File: src/rtl/mem_arb_pkg.sv
// Shared types and constants for the three-port memory arbiter.
package mem_arb_pkg;

    localparam int unsigned N_REQ = 3;

    localparam logic [1:0] IF_PORT   = 2'd0;
    localparam logic [1:0] DATA_PORT = 2'd1;
    localparam logic [1:0] EXT_PORT  = 2'd2;

    typedef enum logic [1:0] {
        IDLE,
        ACCESS,
        RESP
    } state_e;

    // Round-robin successor; any out-of-range index wraps to IFETCH.
    function automatic logic [1:0] next_port(input logic [1:0] p);
        if (p == IF_PORT)
            return DATA_PORT;
        else if (p == DATA_PORT)
            return EXT_PORT;
        else
            return IF_PORT;
    endfunction

    function automatic logic [N_REQ-1:0] onehot(input logic [1:0] p);
        return N_REQ'(1) << p;
    endfunction

endpackage

File: src/rtl/mem_arbiter_if.sv
// Requester-side and memory-side bus of the arbiter, grouped as one interface.
interface mem_arbiter_if #(
    parameter int unsigned ADDR_W = 64,
    parameter int unsigned DATA_W = 64
);
    import mem_arb_pkg::*;

    logic [N_REQ-1:0]             REQ;
    logic [N_REQ-1:0]             WE;
    logic [N_REQ-1:0][ADDR_W-1:0] ADDR;
    logic [N_REQ-1:0][DATA_W-1:0] WDATA;
    logic [N_REQ-1:0]             GNT;
    logic [N_REQ-1:0]             DONE;
    logic [DATA_W-1:0]            RDATA;
    logic [ADDR_W-1:0]            MEM_ADDR;
    logic [DATA_W-1:0]            MEM_WDATA;
    logic                         MEM_WE;
    logic [DATA_W-1:0]            MEM_RDATA;
    logic                         BUSY;
    logic [1:0]                   OWNER;

    modport master (
        output REQ, WE, ADDR, WDATA, MEM_RDATA,
        input  GNT, DONE, RDATA, MEM_ADDR, MEM_WDATA, MEM_WE, BUSY, OWNER
    );

    modport slave (
        input  REQ, WE, ADDR, WDATA, MEM_RDATA,
        output GNT, DONE, RDATA, MEM_ADDR, MEM_WDATA, MEM_WE, BUSY, OWNER
    );

endinterface

File: src/rtl/rr_picker.sv
// Combinational round-robin selector: searches from the port after last_i.
module rr_picker
    import mem_arb_pkg::*;
(
    input  logic [N_REQ-1:0] req_i,
    input  logic [1:0]       last_i,
    output logic [1:0]       winner_o,
    output logic             valid_o
);

    logic [1:0] c0, c1, c2;

    always_comb begin
        c0       = next_port(last_i);
        c1       = next_port(c0);
        c2       = next_port(c1);
        winner_o = IF_PORT;
        valid_o  = 1'b1;
        if (req_i[c0])
            winner_o = c0;
        else if (req_i[c1])
            winner_o = c1;
        else if (req_i[c2])
            winner_o = c2;
        else
            valid_o = 1'b0;
    end

endmodule

File: src/rtl/mem_arbiter.sv
// Three-requester round-robin arbiter in front of a fixed-latency synchronous memory.
module mem_arbiter
    import mem_arb_pkg::*;
#(
    parameter int unsigned ADDR_W = 64,
    parameter int unsigned DATA_W = 64,
    parameter int unsigned RD_LAT = 1
) (
    input  logic         CLK,
    input  logic         RESET_N,
    mem_arbiter_if.slave bus
);

    localparam logic [2:0] LAT_M1 = 3'(RD_LAT - 1);

    state_e            state_q, state_d;
    logic [1:0]        last_q, last_d;
    logic [1:0]        owner_q, owner_d;
    logic [2:0]        cnt_q, cnt_d;
    logic              we_q, we_d;
    logic [ADDR_W-1:0] addr_q, addr_d;
    logic [DATA_W-1:0] wdata_q, wdata_d;
    logic [DATA_W-1:0] rdata_q, rdata_d;

    logic [1:0]        pick_win;
    logic              pick_vld;
    logic [N_REQ-1:0]  gnt, done;
    logic              mem_we;

    rr_picker u_picker (
        .req_i    (bus.REQ),
        .last_i   (last_q),
        .winner_o (pick_win),
        .valid_o  (pick_vld)
    );

    always_ff @(posedge CLK or negedge RESET_N) begin
        if (!RESET_N) begin
            state_q <= IDLE;
            last_q  <= EXT_PORT;
            owner_q <= IF_PORT;
            cnt_q   <= '0;
            we_q    <= 1'b0;
            addr_q  <= '0;
            wdata_q <= '0;
            rdata_q <= '0;
        end else begin
            state_q <= state_d;
            last_q  <= last_d;
            owner_q <= owner_d;
            cnt_q   <= cnt_d;
            we_q    <= we_d;
            addr_q  <= addr_d;
            wdata_q <= wdata_d;
            rdata_q <= rdata_d;
        end
    end

    always_comb begin
        state_d = state_q;
        last_d  = last_q;
        owner_d = owner_q;
        cnt_d   = cnt_q;
        we_d    = we_q;
        addr_d  = addr_q;
        wdata_d = wdata_q;
        rdata_d = rdata_q;
        gnt     = '0;
        done    = '0;
        mem_we  = 1'b0;
        unique case (state_q)
            IDLE: begin
                if (pick_vld) begin
                    state_d = ACCESS;
                    owner_d = pick_win;
                    last_d  = pick_win;
                    cnt_d   = '0;
                    we_d    = bus.WE[pick_win];
                    addr_d  = bus.ADDR[pick_win];
                    wdata_d = bus.WDATA[pick_win];
                end
            end
            ACCESS: begin
                if (cnt_q == '0)
                    gnt = onehot(owner_q);
                if (we_q) begin
                    mem_we  = 1'b1;
                    state_d = RESP;
                end else if (cnt_q == LAT_M1) begin
                    rdata_d = bus.MEM_RDATA;
                    state_d = RESP;
                end else begin
                    cnt_d = cnt_q + 3'd1;
                end
            end
            RESP: begin
                done    = onehot(owner_q);
                state_d = IDLE;
            end
            default: state_d = IDLE;
        endcase
    end

    // Strobes decode from the state register so reset drops them without waiting for a clock.
    assign bus.GNT       = gnt;
    assign bus.DONE      = done;
    assign bus.MEM_WE    = mem_we;
    assign bus.MEM_ADDR  = addr_q;
    assign bus.MEM_WDATA = wdata_q;
    assign bus.RDATA     = rdata_q;
    assign bus.BUSY      = (state_q != IDLE);
    assign bus.OWNER     = owner_q;

endmodule

File: src/flat_wrapper.sv
// flat-port wrapper written by rule: the top's interface ports become plain ports
module mem_arbiter_flat import mem_arb_pkg::*;
#(
    parameter int unsigned ADDR_W = 64,
    parameter int unsigned DATA_W = 64,
    parameter int unsigned RD_LAT = 1
)
  (CLK, RESET_N, bus_REQ, bus_WE, bus_ADDR, bus_WDATA, bus_MEM_RDATA, bus_GNT, bus_DONE, bus_RDATA, bus_MEM_ADDR, bus_MEM_WDATA, bus_MEM_WE, bus_BUSY, bus_OWNER);
  mem_arbiter_if #(.ADDR_W(ADDR_W), .DATA_W(DATA_W)) bus_i ();
  input  logic CLK;
  input  logic RESET_N;
  input wire logic [$bits(bus_i.REQ)-1:0] bus_REQ;
  input wire logic [$bits(bus_i.WE)-1:0] bus_WE;
  input wire logic [$bits(bus_i.ADDR)-1:0] bus_ADDR;
  input wire logic [$bits(bus_i.WDATA)-1:0] bus_WDATA;
  input wire logic [$bits(bus_i.MEM_RDATA)-1:0] bus_MEM_RDATA;
  output wire logic [$bits(bus_i.GNT)-1:0] bus_GNT;
  output wire logic [$bits(bus_i.DONE)-1:0] bus_DONE;
  output wire logic [$bits(bus_i.RDATA)-1:0] bus_RDATA;
  output wire logic [$bits(bus_i.MEM_ADDR)-1:0] bus_MEM_ADDR;
  output wire logic [$bits(bus_i.MEM_WDATA)-1:0] bus_MEM_WDATA;
  output wire logic [$bits(bus_i.MEM_WE)-1:0] bus_MEM_WE;
  output wire logic [$bits(bus_i.BUSY)-1:0] bus_BUSY;
  output wire logic [$bits(bus_i.OWNER)-1:0] bus_OWNER;
  assign bus_i.REQ = bus_REQ;
  assign bus_i.WE = bus_WE;
  assign bus_i.ADDR = bus_ADDR;
  assign bus_i.WDATA = bus_WDATA;
  assign bus_i.MEM_RDATA = bus_MEM_RDATA;
  assign bus_GNT = bus_i.GNT;
  assign bus_DONE = bus_i.DONE;
  assign bus_RDATA = bus_i.RDATA;
  assign bus_MEM_ADDR = bus_i.MEM_ADDR;
  assign bus_MEM_WDATA = bus_i.MEM_WDATA;
  assign bus_MEM_WE = bus_i.MEM_WE;
  assign bus_BUSY = bus_i.BUSY;
  assign bus_OWNER = bus_i.OWNER;
  mem_arbiter #(.ADDR_W(ADDR_W), .DATA_W(DATA_W), .RD_LAT(RD_LAT)) u_core (.CLK(CLK), .RESET_N(RESET_N), .bus(bus_i));
endmodule
File: config.mk
export PLATFORM = ihp-sg13g2
export DESIGN_NAME = mem_arbiter_flat
export DESIGN_NICKNAME = d
export VERILOG_FILES = /design/src/rtl/mem_arb_pkg.sv /design/src/rtl/mem_arbiter_if.sv /design/src/rtl/rr_picker.sv /design/src/rtl/mem_arbiter.sv /design/src/flat_wrapper.sv
export SDC_FILE = /design/constraint.sdc
export NUM_CORES = 1
export LEC_CHECK = 0
export BUFFER_PORTS_ARGS = -buffer_cell sg13g2_buf_2
export CAP_MARGIN = 30
export CORE_UTILIZATION = 45
export CTS_BUF_LIST = sg13g2_buf_4
export DETAILED_ROUTE_END_ITERATION = 16
export GPL_TIMING_DRIVEN = 0
export PLACE_DENSITY = 0.76
export SLEW_MARGIN = 10
export SYNTH_ARGS = -nofsm -noshare
export SYNTH_HDL_FRONTEND = slang
export SYNTH_HIERARCHICAL = 1
export SYNTH_SLANG_ARGS = --single-unit
File: constraint.sdc
create_clock -name CLK -period 1.93 [get_ports CLK]
set_input_delay 0.2895 -clock CLK [delete_from_list [all_inputs] [get_ports CLK]]
set_output_delay 0.2895 -clock CLK [all_outputs]
set_load 0.01 [all_outputs]
==> results by group <==
Global route
  • Total overflow reported by the global router: 0
  • Wire length of the first global-routing pass: roughly 94 mm
  • Initial antenna violation count: 0
  • Maximum number of pins on one net before global-route repair: 11
  • Vias in the first global route: 11830
  • Total routing usage reported by global routing: 14.54%

Clock network
  • CTS tree: done
  • Source-to-sink clock delay at the later pin of the worst-skew pair: about 370 ps
  • Root Buffer: sg13g2_buf_4
  • Number of clock buffers inserted by TritonCTS: 45
  • Maximum count of clock buffers along a single path: 3
  • Clock transition at the registers of the reported paths: 50 ps
  • # clock sinks: 201
  • Number of H-tree levels: 3

Worst setup path
  • Worst-path fanout max: 8
  • Worst path slowest cell: sg13g2_dfrbpq_2
  • Crit path capture type: register
  • Required time reported for the critical path endpoint: 2170 ps
  • Longest individual stage delay on the worst path: between 200 and 250 ps
  • FF-to-FF Start: u_core/last_q[0]
  • Critical path cell sequence: or2_1 > o21ai_1 > and2_1 > buf_2 > buf_4 > buf_4 > buf_2 > buf_1 > mux2_1 > a22oi_1 > a21oi_1
  • Arrival time at the worst endpoint: 2040 ps
  • Crit path max-delay family: buffers and inverters
  • Critical path class: reg2reg
  • CP startpoint: u_core/last_q[0]
  • Critical path startpoint category: register
  • Buffers plus inverters on the worst setup path: 5

STA
  • Final worst path period share: 93.54%
  • Transition time at the pin with the least slew margin: 429.7 ps
  • Final setup violation count: 0
  • Achievable clock frequency: ~550 MHz
  • Final count of pins violating max slew: 0
  • RSZ-0062 raised after global routing: no
  • Pins over their fanout limit: 0
  • Clk_skew: 22.94 ps
  • PnR worst setup slack: 124.7 ps
  • Tmin final: roughly 1800 ps
  • Number of hold violations in the final report: 0
  • Remaining max-slew budget at the tightest pin: 82.86%

Pwr
  • Peak ir drop on the vdd network: 0.01185 V
  • Power, Total: 18840 uW
  • Static leakage power: roughly 1.1 uW
  • Cell Pwr Density: around 700 nW/um^2

Final layout
  • Total Nets Final: 2225
  • Fraction of layout instances using a drive strength above 1: 44.82%
  • Relative area change from synthesis to final layout: 41.05%
  • Fin area: ~27000 um^2
  • Number of diodes added for antenna fixing: 0

Synth
  • Number of different library cells in the post-synthesis netlist: 24
  • Synthesized Nets: 1393
  • Main synth FF type: sg13g2_dfrbpq_1
  • Post-Synthesis Cells: 937
  • Proportion of synthesized chip area in sequential cells: between 50% and 60%
  • Library cell with the largest summed area after synthesis: sg13g2_dfrbpq_1
  • Top-area cell type share of the netlist area: 52.01%
  • Number of warnings printed during yosys synthesis: 5
  • Post-Syn Area per Cell: 20.21 um^2
  • Flops & latches, synth: between 200 and 250
  • Cell types with the largest area share after synthesis: sg13g2_dfrbpq_1 52%, sg13g2_mux2_1 19%, sg13g2_a21oi_1 12%
  • Cell area after technology mapping: 18940 um^2

Detailed routing
  • Metal3 WL post-DR: 29.80 mm
  • Via count: 11110
  • Number of design rule violations left after detail routing: 0
  • Total routed wire length on the Metal2 layer: 34.02 mm
  • Vias per std cell: 6.191
  • Total wirelength of the detailed-routed design: ~66 mm
  • Detailed-route wire length per cell: 36.90 um
  • Violation count after the first detailed-routing iteration: 832
  • Total iterations of the first detailed-routing run: 5
  • Metal4 routed wirelength: 2.360 mm
  • Count of antenna-violating nets left after detailed routing: 0

Placed design
  • Cell area after placement: 25810 um^2
  • Total half-perimeter wirelength after legalization and detailed placement: between 50 and 60 mm
  • Count of input and output buffers: 657
  • Pre-CTS WS: -251.7 ps
  • Gp weighted congestion: 0.6619

Floorplan
  • Site row count: 53
  • Die Height: about 240 um
  • N_taps: 0
  • Width of the die: 240.1 um
  • Area enclosed by the die boundary: roughly 58000 um^2
  • Number of placed I/O pins: 658
  • Floorplan core area: 40970 um^2
  • Initial Utilization: between 40% and 50%

Min path
  • Classification of the worst-slack hold path: in2reg
  • Worst min-delay path startpoint: bus_MEM_RDATA[4]

Flow run
  • Number of violations of the max-capacitance limit: 0

Run status
  • Status: finished, final reports clean
==> state kept, by name (all words and copies together), names as in the netlist <==
name	count
u_core/bus.MEM_WDATA	64
u_core/we_q	1
u_core/bus.RDATA	64
u_core/state_q	2
u_core/last_q	2
u_core/cnt_q	3
u_core/bus.OWNER	1
u_core/bus.MEM_ADDR	64
==> cell usage after synthesis (all sizes together), types with 3 or more instances <==
cell type	instances
a21oi	258
dfrbpq	201
mux2	198
a22oi	130
buf	101
o21ai	9
inv	7
nor2	7
or2	6
and2	5
nor2b	4
nor3	4
nand2b	3
==> where the power goes <==
part | total (uW) | internal (uW) | switching (uW)
Clock | 2070 | 983 | 1080
Combinational | 7580 | 3700 | 3880
Sequential | 9200 | 8490 | 710
==> layer usage <==
layer,part of all wire [%],track usage [%],vias up
Metal2,51,35.83,5417
Metal5,0.0030,0,-
Metal4,3.6,0.3481,2
Metal3,45,23.30,315
Metal1,-,-,5373
==> worst reg2reg max path: cells and delay by family, from the launching register on <==
family,cells,stage delay [ps]
and+or+nand+nor,2,220
muxes,1,220
AOI/OAI and AO/OA,3,260
buffers and inverters,5,740
DFF,1,240
==> timing repair <==
item | CTS | global route
setup buffers | 0 | 0
gates resized for setup | 5 | 5
setup endpoints to repair | 112 | 49
hold buffers | 0 | 0
pin swaps | 0 | 2
==> cell type report <==
type | count | area, um^2
clock inverters | 23 | 150.6
multi-input cells | 628 | 7751
inverters | 7 | 38.10
repair buffers | 785 | 6909
plain buffers | 101 | 1301
fillers | 2034 | 14260
clock buffers | 49 | 711.2
flip-flops and latches | 201 | 9849
==> cells in the final DEF, fill, tap and decap left out, types with 2 or more instances in the layout <==
master / n
sg13g2_a21oi_1: 258
sg13g2_a22oi_1: 130
sg13g2_and2_1: 5
sg13g2_buf_1: 155
sg13g2_buf_16: 8
sg13g2_buf_2: 708
sg13g2_buf_4: 55
sg13g2_buf_8: 9
sg13g2_dfrbpq_1: 200
sg13g2_inv_1: 18
sg13g2_inv_2: 11
sg13g2_mux2_1: 194
sg13g2_mux2_2: 4
sg13g2_nand2b_1: 2
sg13g2_nor2_1: 7
sg13g2_nor2b_1: 4
sg13g2_nor3_1: 4
sg13g2_o21ai_1: 9
sg13g2_or2_1: 2
sg13g2_or2_2: 4
==> through the flow <==
stage                     utilization, %  instances  setup TNS, ps  hold WS [ps]
after global placement             60.78       1594        -193740         269.2
final                              65.20       1794              0         98.07
after global routing               65.20       1794              0         49.87
after CTS                          65.13       1792              0         80.90
after floorplan                        -        937              0         285.4
after detailed placement           63.01       1720          -9563         272.1
==> cells by family (layout without fill, tap and decap cells) <==
kind of cell,after synthesis,in the layout,share of synthesized area (%)
buffers and inverters,108,965,7.073
DFF,201,201,52.01
AOI/OAI and AO/OA,397,397,20.24
muxes,198,198,19.01
and+or+nand+nor,33,33,1.658
==> worst paths after layout <==
kind	end	cells past startpoint	slack (ps)
worst max-delay path	u_core/bus.MEM_WDATA[46]	11	120
worst min-delay path	u_core/bus.RDATA[4]	2	100
worst max register to register	u_core/bus.MEM_WDATA[46]	11	120
worst min register to register	u_core/bus.MEM_WDATA[61]	2	290
max in group asynchronous	u_core/bus.MEM_ADDR[55]	6	650
min in group asynchronous	u_core/bus.RDATA[41]	4	540
(Power assumes the default switching activity.)
